[src/rtl/ctrl_seq.sv]
// Decode stage: turns an opcode/op_ext pair into a registered 26-bit control bundle,
// with stall/flush handshaking, a halt state and a saturating retired-instruction count.
module ctrl_seq #(
    parameter int OPCODE_W = 5,
    parameter int EXT_W    = 2,
    parameter int CNT_W    = 16
) (
    input  logic                clk,
    input  logic                rst,
    input  logic                in_valid,
    output logic                in_ready,
    input  logic [OPCODE_W-1:0] opcode,
    input  logic [EXT_W-1:0]    op_ext,
    input  logic                stall,
    input  logic                flush,
    output logic                out_valid,
    output logic [25:0]         ctrl_out,
    output logic                illegal,
    output logic                halted,
    output logic [CNT_W-1:0]    retired
);

    typedef enum logic {RUN, HALTED} state_t;

    state_t state, state_next;

    logic [4:0]  op;
    logic [1:0]  ext;
    logic        dec_illegal;
    logic [25:0] dec_bundle;
    logic        accept;
    logic        fire;
    logic        unused_ext;

    logic [1:0] d_dst, d_opb;
    logic [2:0] d_alu;
    logic [3:0] d_aext;
    logic d_halt, d_rw, d_pca, d_pcb, d_beqz, d_bnez, d_bgez, d_bltz;
    logic d_jump, d_cin, d_inva, d_invb, d_sign, d_mw, d_wb;

    assign op         = opcode[4:0];
    assign ext        = op_ext[1:0];
    assign unused_ext = ^op_ext;

    generate
        if (OPCODE_W > 5) begin : g_wide_opcode
            assign dec_illegal = |opcode[OPCODE_W-1:5];
        end else begin : g_narrow_opcode
            assign dec_illegal = 1'b0;
        end
    endgenerate

    // dst: 00 I-format rd, 01 R-format rd, 10 rs, 11 r7. opB: 00 rt, 01 imm5, 10 imm8.
    // alu: 000 add, 001 and, 011 xor, 1xx shift/rotate. alu_op_ext selects set/special results.
    always_comb begin
        d_dst  = 2'b00;
        d_opb  = 2'b00;
        d_alu  = 3'b000;
        d_aext = 4'b0000;
        d_halt = 1'b0;
        d_rw   = 1'b0;
        d_pca  = 1'b0;
        d_pcb  = 1'b0;
        d_beqz = 1'b0;
        d_bnez = 1'b0;
        d_bgez = 1'b0;
        d_bltz = 1'b0;
        d_jump = 1'b0;
        d_cin  = 1'b0;
        d_inva = 1'b0;
        d_invb = 1'b0;
        d_sign = 1'b0;
        d_mw   = 1'b0;
        d_wb   = 1'b0;
        case (op)
            5'b00000: d_halt = 1'b1;
            5'b00100: begin d_jump = 1'b1; d_pcb = 1'b1; d_sign = 1'b1; end
            5'b00101: begin d_jump = 1'b1; d_pca = 1'b1; d_sign = 1'b1; end
            5'b00110: begin d_jump = 1'b1; d_pcb = 1'b1; d_sign = 1'b1; d_rw = 1'b1; d_dst = 2'b11; end
            5'b00111: begin d_jump = 1'b1; d_pca = 1'b1; d_sign = 1'b1; d_rw = 1'b1; d_dst = 2'b11; end
            5'b01000: begin d_opb = 2'b01; d_rw = 1'b1; d_sign = 1'b1; end
            5'b01001: begin d_opb = 2'b01; d_rw = 1'b1; d_sign = 1'b1; d_inva = 1'b1; d_cin = 1'b1; end
            5'b01010: begin d_opb = 2'b01; d_rw = 1'b1; d_alu = 3'b011; end
            5'b01011: begin d_opb = 2'b01; d_rw = 1'b1; d_alu = 3'b001; d_invb = 1'b1; end
            5'b01100: begin d_opb = 2'b10; d_sign = 1'b1; d_beqz = 1'b1; end
            5'b01101: begin d_opb = 2'b10; d_sign = 1'b1; d_bnez = 1'b1; end
            5'b01110: begin d_opb = 2'b10; d_sign = 1'b1; d_bltz = 1'b1; end
            5'b01111: begin d_opb = 2'b10; d_sign = 1'b1; d_bgez = 1'b1; end
            5'b10000: begin d_opb = 2'b01; d_sign = 1'b1; d_mw = 1'b1; end
            5'b10001: begin d_opb = 2'b01; d_sign = 1'b1; d_rw = 1'b1; d_wb = 1'b1; end
            5'b10010: begin d_dst = 2'b10; d_opb = 2'b10; d_aext = 4'b0111; d_rw = 1'b1; end
            5'b10011: begin d_dst = 2'b10; d_opb = 2'b01; d_sign = 1'b1; d_mw = 1'b1; d_rw = 1'b1; end
            5'b10100, 5'b10101, 5'b10110, 5'b10111: begin
                d_opb = 2'b01;
                d_rw  = 1'b1;
                d_alu = {1'b1, op[1:0]};
            end
            5'b11000: begin d_dst = 2'b10; d_opb = 2'b10; d_sign = 1'b1; d_aext = 4'b0110; d_rw = 1'b1; end
            5'b11001: begin d_dst = 2'b01; d_aext = 4'b0101; d_rw = 1'b1; end
            5'b11010: begin d_dst = 2'b01; d_rw = 1'b1; d_alu = {1'b1, ext}; end
            5'b11011: begin
                d_dst = 2'b01;
                d_rw  = 1'b1;
                case (ext)
                    2'b01:   begin d_inva = 1'b1; d_cin = 1'b1; end
                    2'b10:   d_alu = 3'b011;
                    2'b11:   begin d_alu = 3'b001; d_invb = 1'b1; end
                    default: d_alu = 3'b000;
                endcase
            end
            5'b11100: begin d_dst = 2'b01; d_rw = 1'b1; d_invb = 1'b1; d_cin = 1'b1; d_aext = 4'b0001; end
            5'b11101: begin d_dst = 2'b01; d_rw = 1'b1; d_invb = 1'b1; d_cin = 1'b1; d_aext = 4'b0010; end
            5'b11110: begin d_dst = 2'b01; d_rw = 1'b1; d_invb = 1'b1; d_cin = 1'b1; d_aext = 4'b0011; end
            5'b11111: begin d_dst = 2'b01; d_rw = 1'b1; d_aext = 4'b0100; end
            default: d_halt = 1'b0;
        endcase
    end

    assign dec_bundle = dec_illegal ? 26'h0000004 :
        {d_dst, d_opb, d_alu, d_aext, d_halt, d_rw, d_pca, d_pcb,
         d_beqz, d_bnez, d_bgez, d_bltz, d_jump, d_cin, d_inva, d_invb,
         d_sign, d_mw, d_wb};

    assign in_ready = (state == RUN) && !(out_valid && stall);
    assign accept   = in_valid && in_ready && !flush;
    assign fire     = out_valid && !stall && !flush;
    assign halted   = (state == HALTED);

    always_ff @(posedge clk) begin
        if (rst) begin
            state <= RUN;
        end else begin
            state <= state_next;
        end
    end

    always_comb begin
        state_next = state;
        if (state == RUN && accept && dec_bundle[14]) begin
            state_next = HALTED;
        end
    end

    // Flush beats acceptance; a stalled bundle simply holds.
    always_ff @(posedge clk) begin
        if (rst) begin
            out_valid <= 1'b0;
            ctrl_out  <= '0;
            illegal   <= 1'b0;
            retired   <= '0;
        end else begin
            if (flush) begin
                out_valid <= 1'b0;
            end else if (accept) begin
                out_valid <= 1'b1;
                ctrl_out  <= dec_bundle;
                illegal   <= dec_illegal;
            end else if (!stall) begin
                out_valid <= 1'b0;
            end
            if (fire && retired != {CNT_W{1'b1}}) begin
                retired <= retired + 1'b1;
            end
        end
    end

endmodule

[config.mk]
export PLATFORM = ihp-sg13g2
export DESIGN_NAME = ctrl_seq
export DESIGN_NICKNAME = d
export VERILOG_FILES = /design/src/rtl/ctrl_seq.sv
export SDC_FILE = /design/constraint.sdc
export NUM_CORES = 1
export LEC_CHECK = 0
export BUFFER_PORTS_ARGS = -buffer_cell sg13g2_buf_4
export CAP_MARGIN = 20
export CORE_UTILIZATION = 59
export DETAILED_ROUTE_END_ITERATION = 6
export PLACE_DENSITY_LB_ADDON = 0.12
export SYNTH_ARGS = -nofsm -noshare
export SYNTH_HDL_FRONTEND = slang
export SYNTH_SLANG_ARGS = --single-unit
[constraint.sdc]
create_clock -name clk -period 3.3 [get_ports clk]
set_input_delay 0 -clock clk [delete_from_list [all_inputs] [get_ports clk]]
set_output_delay 0 -clock clk [all_outputs]
set_load 0.02 [all_outputs]
==> results of run 1 <==
## per-stage QoR
stage | std cells | worst slack, ps | area, um2 | util (%) | hold slack (ps)
after global placement | 394 | 2006 | 5570 | 77.53 | 150.9
after CTS | 410 | 1933 | 5761 | 80.18 | 8.707
after global routing | 410 | 1833 | 5761 | 80.18 | 12.92
after floorplan | 335 | 2096 | 4754 | - | 58.72
after detailed placement | 394 | 1966 | 5570 | 77.53 | 150.7
final | 410 | 1919 | 5761 | 80.18 | 21.80
## cells in the final DEF, fill, tap and decap left out, types with 13 or more instances in the layout
cell and n:
buf_1 25, dfrbpq_1 43, nor2_1 24, buf_4 64, a21oi_1 34, nand3_1 13
nand2_1 23, o21ai_1 18, tiehi 43, nor3_1 18, inv_1 18
## cell usage after synthesis (all sizes together)
library cell,count,area share [%]
nand2b,11,2.2
or4,2,0.65
nor2,24,3.9
dfrbpq,43,47
a221oi,9,2.9
a21oi,34,6.9
nor4,4,1.2
tielo,1,0.16
mux2,5,2.0
and4,6,2.0
o21ai,18,3.7
and2,7,1.4
nor2b,11,2.2
nand3b,5,1.4
or2,3,0.61
a21o,2,0.57
tiehi,1,0.16
xnor2,1,0.33
nand4,6,1.5
nand2,24,4.0
nand3,13,2.7
and3,2,0.57
nor3,19,4.0
inv,13,1.6
buf,21,3.7
a22oi,2,0.49
or3,5,1.5
## power by group
part | switching (W) | internal [W]
clock | 0.000120 | 0.000105
sequential | 0.00000493 | 0.000717
combinational | 0.0000566 | 0.0000385
## metal layers
metal	wire, um	GRT usage, %	vias up
Metal3	3595	11.92	72
Metal5	0	0	-
Metal2	4826	23.41	1030
Metal4	336	0	0
Metal1	-	-	1260
## critical path, stage by stage (launching register included)
cell and delay (ps):
dfrbpq_1 240, and2_1 130, or3_1 220, buf_1 130, buf_1 130, buf_1 120, or4_1 210, a21oi_1 70
## sequential cells by signal (all words and copies together), names as in the netlist
register / flops
halted: 1
ctrl_out: 25
out_valid: 1
retired: 16
## cells by family (layout without fill, tap and decap cells)
logic type | count (synthesis) | after routing | share of synthesized area [%]
simple gates | 142 | 142 | 29.98
buf+inv | 34 | 109 | 5.270
other cells | 2 | 45 | 0.3268
compound gates | 65 | 65 | 14.62
xor+xnor | 1 | 1 | 0.3268
flops | 43 | 43 | 47.43
mux | 5 | 5 | 2.043
## worst min-delay path by stage
stage / start / to / slack [ps] / cells after the start
finish: opcode[1] / ctrl_out[24]$_SDFFE_PP0P_ / 20 / 3
detailed placement: flush / out_valid$_SDFFE_PP0P_ / 150 / 2
global placement: flush / out_valid$_SDFFE_PP0P_ / 150 / 2
global route: rst / retired[7]$_SDFFE_PP0P_ / 10 / 3
CTS: rst / retired[8]$_SDFFE_PP0P_ / 9 / 3
floorplan: flush / out_valid$_SDFFE_PP0P_ / 60 / 1
## cell type report
class                   instances  share of cell area, %
flip-flops and latches         43                  36.57
multi-input cells             213                  36.22
repair buffers                 82                  17.57
tie cells                      45                  5.669
clock buffers                   9                  2.268
inverters                      13                  1.228
clock inverters                 5                 0.4724
==> impl_results.md, run 1 <==
- TritonCTS clock tree: done
- CTS sink cnt: 43
- Root buf cell: buf_4
- WL/cell: 21.36 um
- Postcts setup bufs: 0
- Multi-input logic area: 0.002087 mm2
- PD cells: 180.9 mW/mm2
- Syn_area_per_cell: 15.21 um2
- First-pass GRT wire length: 13950 um
- Drt total wl: 8758 um
- Max cap viols: 0
- # fillers: 328
- RSZ-0062 raised after global routing: false
- Syn. warnings: 1
- Final period utilization: 41.84%
- Maximum VDD drop: 0.001241 V
- R2r endpoint: ctrl_out[0]$_SDFFE_PP0P_
- CTS resizes: 0
- Final setup viols: 0
- Final hold violations: 0
- Total power: 0.001042 W
- Largest net degree at the start of global routing: 9
- Gate Count Post-Synth: 292
- DP HPWL: 6964 um
- Setup crit end kind: flip-flop
- Status: completed
- CP endpoint: ctrl_out[0]$_SDFFE_PP0P_
- Max-fanout violation count: 0
- DIE AREA: 0.01483 mm2
- Fin nets: 419
- Arr. time, crit path: 1490 ps
- Post-synthesis cell type count: 34
- Number of CTS-inserted buffers: 9
- Port Buffers: 55
- Initial Util: 61.82%
- Worst-skew pair later-pin latency: 230 ps
- Static Leak: 120.5 nW
- Crit path time final: 1381 ps
- Hold Crit Class: input pin to flip-flop
- Core region area: 0.007185 mm2
- Clock Pin Slew Worst Setup and Hold Paths: 40 ps
- Max-slew headroom: 88.33%
- Vias/cell: 5.761
- Seq/Total Area, Yosys: 47.43%
- Fraction of layout cells with a size suffix above 1: 16.83%
- H-tree depth: 3
- Crit path from: out_valid$_SDFFE_PP0P_
- Post-Route Skew: 4.683 ps
- Vias: 2362
- Critical R2R Launch: out_valid$_SDFFE_PP0P_
- Diode count: 0
- Register area: 0.002107 mm2
- Startpoint Class: flip-flop
- Tap Cells: 0
- GP Congestion: 0.4892
- R2R Setup Slk: 1920 ps
- Final ANT Viol Nets: 0
- Synth Register Bits: 43
- DR pass1 iterations: 4
- Row cnt: 22
- Hold-fix buffers at CTS: 2
- Clock tree buffer depth: 2
- Req. time, crit path: 3410 ps
- P&R area growth vs syn: 29.70%
- Syn Std Cell Area: 0.004442 mm2
- Post-route setup TNS: 0 ps
- Initial DRC count: 189
- IO Count: 58
- Die X: 121.8 um
- DRC Markers: 0
- Slew Viols, Final: 0
- Worst-margin pin slew: 292.6 ps
- Initial antenna violation count: 0
- CP Max Fanout: 8
- Die Y: 121.8 um
- Total track usage: 8.490%
- Fmax: 724.3 MHz
- Cells on worst reg2reg path: 7
- Number of global-route vias before repair: 2217
- Overflow after GRT: 0
- Critical path class: flip-flop to flip-flop
Note: power is estimated with default switching activity, not from simulation.
==> run 2: changes to the inputs <==
--- a/config.mk
+++ b/config.mk
@@ -7,7 +7,7 @@
 export LEC_CHECK = 0
 export BUFFER_PORTS_ARGS = -buffer_cell sg13g2_buf_4
 export CAP_MARGIN = 20
-export CORE_UTILIZATION = 59
+export CORE_UTILIZATION = 55
 export DETAILED_ROUTE_END_ITERATION = 6
 export PLACE_DENSITY_LB_ADDON = 0.12
 export SYNTH_ARGS = -nofsm -noshare
==> constraint.sdc (replaced) <==
create_clock -name clk -period 1.4 [get_ports clk]
set_input_delay 0 -clock clk [delete_from_list [all_inputs] [get_ports clk]]
set_output_delay 0 -clock clk [all_outputs]
set_load 0.02 [all_outputs]
==> impl_results.md, run 2 (synthesis gave the netlist of run 1 again) <==
- DRC Markers: 0 (unchanged)
- Max cap viols: 0 (unchanged)
- Final period utilization: 91.99% (+50 points)
- Postcts setup bufs: 0 (unchanged)
- Clock Pin Slew Worst Setup and Hold Paths: 40 ps (about the same)
- Crit path time final: 1288 ps (-92.80 ps)
- Fmax: 776.5 MHz (+7.2%)
- Clock tree buffer depth: 2 (unchanged)
- Top Registers: ctrl_out x25, retired x16
- Tap Cells: 0 (unchanged)
- Post-Route Skew: 4.560 ps (-0.1229 ps)
- Die X: 124.9 um (+2.5%)
- Core region area: 0.007762 mm2 (+8.0%)
- Final Instance Count excl. Fillers: 412 (+0.49%)
- Largest net degree at the start of global routing: 9 (unchanged)
- Status: completed
- Number of CTS-inserted buffers: 9 (unchanged)
- Diode count: 0 (unchanged)
- Max-fanout violation count: 0 (unchanged)
- CTS sink cnt: 43 (unchanged)
- Number of global-route vias before repair: 2336 (+5.4%)
- Startpoint Class: flip-flop
- Port Buffers: 55 (unchanged)
- First-pass GRT wire length: 14460 um (+3.7%)
- RSZ-0062 raised after global routing: false
- Fraction of layout cells with a size suffix above 1: 17.23% (+0.40 points)
- Initial DRC count: 169 (-11%)
- Vias/cell: 5.883 (+2.1%)
- Most frequent cells in the layout: buf_4 (64), dfrbpq_1 (43), tiehi (43)
- DR pass1 iterations: 4 (unchanged)
- Root buf cell: buf_4
- Post-route setup TNS: 0 ps (unchanged)
- Overflow after GRT: 0 (unchanged)
- Setup crit end kind: flip-flop
- Fin nets: 421 (+0.48%)
- Dpl cells: 395 (+0.25%)
- Final setup viols: 0 (unchanged)
- DP HPWL: 7116 um (+2.2%)
- Initial antenna violation count: 0 (unchanged)
- Final hold violations: 0 (unchanged)
- GP Congestion: 0.5022 (+2.7%)
- WL/cell: 22.13 um (+3.6%)
- Worst-margin pin slew: 286.3 ps (-6.233 ps)
- Initial Util: 57.22% (-4.6 points)
- Die Y: 124.9 um (+2.5%)
- Total track usage: 8.235% (-0.26 points)
- Final ANT Viol Nets: 0 (unchanged)
- Static Leak: 157.6 nW (+31%)
- Max reg flops: 25 (unchanged)
- Req. time, crit path: 1490 ps (-1920 ps)
- Drt total wl: 9119 um (+4.1%)
- CTS resizes: 0 (unchanged)
- Hold Crit Class: input pin to flip-flop
- PD cells: 424.8 mW/mm2 (+130%)
- Max-slew headroom: 88.58% (+0.25 points)
- Maximum VDD drop: 0.008528 V (+590%)
- IO Count: 58 (unchanged)
- Vias: 2424 (+2.6%)
- CP Max Fanout: 7 (-1)
- Largest Register: ctrl_out
- Arr. time, crit path: 1380 ps (-110 ps)
- DIE AREA: 0.01559 mm2 (+5.2%)
- Commonest non-fill, non-tap cell in the layout: buf_4
- Row cnt: 23 (+4.5%)
- Critical path class: flip-flop to flip-flop
- Slew Viols, Final: 0 (unchanged)
- P&R area growth vs syn: 30.31%
- TritonCTS clock tree: done
- H-tree depth: 3 (unchanged)
- Hold-fix buffers at CTS: 3 (+1)
- Worst-skew pair later-pin latency: 230 ps (about the same)
-- run 2: cell type report --
class,instances,area [um2]
fillers,363,1974
multi-input cells,213,2087
repair buffers,84,1040
inverters,13,70.76
clock buffers,9,130.6
clock inverters,5,27.22
tie cells,45,326.6
flip-flops and latches,43,2107
-- run 2: power by group --
group	internal [W]	switching, W
Clock	0.000247	0.000281
Combinational	0.0000932	0.000136
Sequential	0.00169	0.0000112
Total	0.00203	0.000428
-- run 2: worst paths after layout --
kind,start,to,slack [ps],cells after the start
min reg2reg,ctrl_out[12]$_SDFFE_PP0P_,ctrl_out[12]$_SDFFE_PP0P_,300,2
max reg2reg,retired[4]$_SDFFE_PP0P_,retired[0]$_SDFFE_PP0P_,110,5
max,retired[4]$_SDFFE_PP0P_,retired[0]$_SDFFE_PP0P_,110,5
min,op_ext[0],ctrl_out[3]$_SDFFE_PP0P_,30,3
-- run 2: layer usage --
layer	part of all wire (%)	GRT usage, %	routed length, um
Metal3	40	11.41	3612
Metal5	0.011	0	1
Metal2	54	22.85	4962
Metal4	5.9	0.2454	542
-- run 2: per-stage QoR --
| stage | hold slack, ps | worst slack (ps) | utilization [%] | power (W) | area, um2 |
|---|---|---|---|---|---|
| CTS | 7.358 | 131.7 | 74.57 | 0.002475 | 5788 |
| detailed placement | 152.0 | 172.6 | 71.90 | 0.001943 | 5581 |
| global route | 5.924 | 2.708 | 74.57 | 0.002550 | 5788 |
| floorplan | 58.72 | 195.8 | - | 0.001855 | 4754 |
| global placement | 151.9 | 230.5 | 71.90 | 0.001939 | 5581 |
| finish | 27.77 | 112.1 | 74.57 | 0.002459 | 5788 |
-- run 2: worst max-delay path: stages, from the launching register on --
cell,delay (ps)
dfrbpq_1,250
nand4_1,210
nor4_2,310
buf_1,180
a21oi_1,100
nor3_1,110
==> run 3: changes to the inputs <==
--- a/config.mk
+++ b/config.mk
@@ -7,6 +7,7 @@
 export LEC_CHECK = 0
 export BUFFER_PORTS_ARGS = -buffer_cell sg13g2_buf_4
 export CAP_MARGIN = 20
+export CORE_ASPECT_RATIO = 0.9
 export CORE_UTILIZATION = 55
 export DETAILED_ROUTE_END_ITERATION = 6
 export PLACE_DENSITY_LB_ADDON = 0.12
==> impl_results.md, run 3 (synthesis gave the netlist of run 1 again) <==
- Drt total wl: 8737 um (-4.2%)
- Cells on worst reg2reg path: 5 (unchanged)
- Final Instance Count excl. Fillers: 413 (+0.24%)
- Critical path's slowest cell: dlygate4sd3_1
- Final period utilization: 92.03% (about the same)
- Register area: 0.002107 mm2 (unchanged)
- DP HPWL: 6867 um (-3.5%)
- H-tree depth: 3 (unchanged)
- Net load switching power: 0.0004144 W (-3.2%)
- Routed wl Metal3: 4055 um (+12%)
- Initial antenna violation count: 0 (unchanged)
- Hold Path End: ctrl_out[24]$_SDFFE_PP0P_
- Most frequent cells in the layout: buf_4 (64), dfrbpq_1 (43), tiehi (43)
- Comb power frac: 9.2% (about the same)
- Post-layout util: 74.10% (-0.47 points)
- Overflow after GRT: 0 (unchanged)
- Post-Route Skew: 4.452 ps (-0.1077 ps)
- Dpl cells: 394 (-0.25%)
- WL Metal2: 4352 um (-12%)
- Clock tree buffer depth: 2 (unchanged)
- Critical R2R Launch: retired[0]$_SDFFE_PP0P_
- TritonCTS clock tree: done
- Max-fanout violation count: 0 (unchanged)
- Row cnt: 22 (-4.3%)
- Clock power share: 21.1% (-0.4 points)
- R2r endpoint: retired[14]$_SDFFE_PP0P_
- Max reg flops: 25 (unchanged)
- DIE AREA: 0.01560 mm2 (about the same)
- Max layer used: Metal4
- Sw Share: 16.95% (-0.47 points)
- Final setup viols: 0 (unchanged)
- Commonest non-fill, non-tap cell in the layout: buf_4
- Clock Pin Slew Worst Setup and Hold Paths: 50 ps (about the same)
- Final ANT Viol Nets: 0 (unchanged)
- Metal4 wire len: 329 um (-39%)
- Core region area: 0.007824 mm2 (+0.79%)
- Diode count: 0 (unchanged)
- Hold Crit Start: opcode[1]
- Fraction of layout cells with a size suffix above 1: 17.43% (+0.20 points)
- Hold Crit Class: input pin to flip-flop
- CTS sink cnt: 43 (unchanged)
- Crit path time final: 1288 ps (+0.5250 ps)
- Critical path class: input pin to flip-flop
- Largest Register: ctrl_out
- Hold path cells: 3 (unchanged)
- Startpoint Class: input pin
- Multi-input logic area: 0.002087 mm2 (unchanged)
- Worst-margin pin slew: 284.8 ps (-1.569 ps)
- P&R area growth vs syn: 30.51%
- Top Registers: ctrl_out x25, retired x16
- PD cells: 421.8 mW/mm2 (-0.71%)
- Total track usage: 8.207% (-0.028 points)
- Initial Util: 56.77% (-0.45 points)
- R2R Setup Slk: 130 ps (+20 ps)
- Tap Cells: 0 (unchanged)
- Number of global-route vias before repair: 2466 (+5.6%)
- # fillers: 359 (-1.1%)
- Sequential Power Share: 69.6% (+0.4 points)
- Max-slew headroom: 88.64% (about the same)
- Root buf cell: buf_4
- Worst path bufs/invs: 2 (+1)
- CP peak stage delay: 360 ps (+50 ps)
- GP Congestion: 0.5015 (-0.14%)
- Die X: 129.7 um (+3.9%)
- Static Leak: 162.1 nW (+2.9%)
- IO Count: 58 (unchanged)
- Port Buffers: 55 (unchanged)
- Internal: 0.002030 W (about the same)
- Status: completed
- Top delay family on crit path: simple AND/OR/NAND/NOR gates
- Req. time, crit path: 1510 ps (+20 ps)
- Setup crit end kind: flip-flop
- CTS resizes: 0 (unchanged)
- Vias/cell: 5.705 (-3.0%)
- Final hold violations: 0 (unchanged)
- DR pass1 iterations: 4 (unchanged)
- Initial DRC count: 87 (-49%)
- Die Y: 120.3 um (-3.7%)
- Post-route setup TNS: 0 ps (unchanged)
- CP Max Fanout: 6 (-1)
- Fin nets: 422 (+0.24%)
- Arr. time, crit path: 1400 ps (+20 ps)
- RSZ-0062 raised after global routing: false
- DRC Markers: 0 (unchanged)
- Critical Path, Cell by Cell: dlygate4sd3_1 > buf_4 > nor2_1 > nand3_1 > nor4_1 > mux2_1
- First-pass GRT wire length: 14740 um (+1.9%)
- Maximum VDD drop: 0.002970 V (-65%)
- Fmax: 776.1 MHz (about the same)
- Vias: 2356 (-2.8%)
- Max cap viols: 0 (unchanged)
- Worst-skew pair later-pin latency: 220 ps (about the same)
- WL/cell: 21.15 um (-4.4%)
- Number of CTS-inserted buffers: 9 (unchanged)
- Largest net degree at the start of global routing: 9 (unchanged)
- Slew Viols, Final: 0 (unchanged)
==> run 3: changes by cell type in the layout (fill, tap and decap cells not counted) <==
cell,delta
buf_2,+1
==> run 3: cell type report <==
class | count | area share, %
multi-input cells | 213 | 35.99
clock buffers | 9 | 2.254
repair buffers | 85 | 18.09
inverters | 13 | 1.221
tie cells | 45 | 5.634
flip-flops and latches | 43 | 36.34
clock inverters | 5 | 0.4695
==> run 3: timing repair <==
| action | CTS | global route |
|---|---|---|
| hold buffers | 3 | 0 |
| setup endpoints to repair | 0 | 1 |
| hold endpoints to repair | 3 | 0 |
| setup buffers | 0 | 2 |
==> run 3: power by group through the flow <==
stage               Sequential (W)  Clock (W)  Combinational [W]
floorplan                  0.00174          0           0.000119
global placement           0.00172          0           0.000213
detailed placement         0.00172          0           0.000217
CTS                        0.00170   0.000537           0.000223
global route               0.00170   0.000583           0.000253
finish                     0.00170   0.000517           0.000225
==> run 3: metrics by stage <==
step / setup slack (ps) / hold slack (ps) / power (W) / instance area [um2]
finish: 111.6 / 28.42 / 0.002445 / 5797
floorplan: 195.8 / 58.72 / 0.001855 / 4754
CTS: 138.6 / 13.53 / 0.002462 / 5782
detailed placement: 163.4 / 154.9 / 0.001941 / 5576
global placement: 202.0 / 150.3 / 0.001937 / 5576
global route: 14.29 / 6.319 / 0.002537 / 5797
==> run 3: how the worst max path moves through the flow <==
stage,slack (ps),startpoint,end,cells past startpoint
finish,110,flush,retired[7]$_SDFFE_PP0P_,6
global route,10,retired[4]$_SDFFE_PP0P_,retired[0]$_SDFFE_PP0P_,5
CTS,140,retired[0]$_SDFFE_PP0P_,retired[6]$_SDFFE_PP0P_,4
detailed placement,160,retired[0]$_SDFFE_PP0P_,retired[7]$_SDFFE_PP0P_,4
global placement,200,retired[0]$_SDFFE_PP0P_,retired[14]$_SDFFE_PP0P_,5
floorplan,200,retired[4]$_SDFFE_PP0P_,retired[5]$_SDFFE_PP0P_,4
==> run 3: metal layers <==
metal / up-vias / GRT usage [%]
Metal5: - / 0
Metal4: 0 / 0.4717
Metal3: 59 / 12.81
Metal2: 1039 / 20.85
Metal1: 1258 / -
==> run 3: worst register-to-register path, stage by stage, from the launching register on <==
cell	delay, ps
dfrbpq_1	240
and4_2	220
and3_1	240
buf_1	150
nand4_1	120
a221oi_1	170
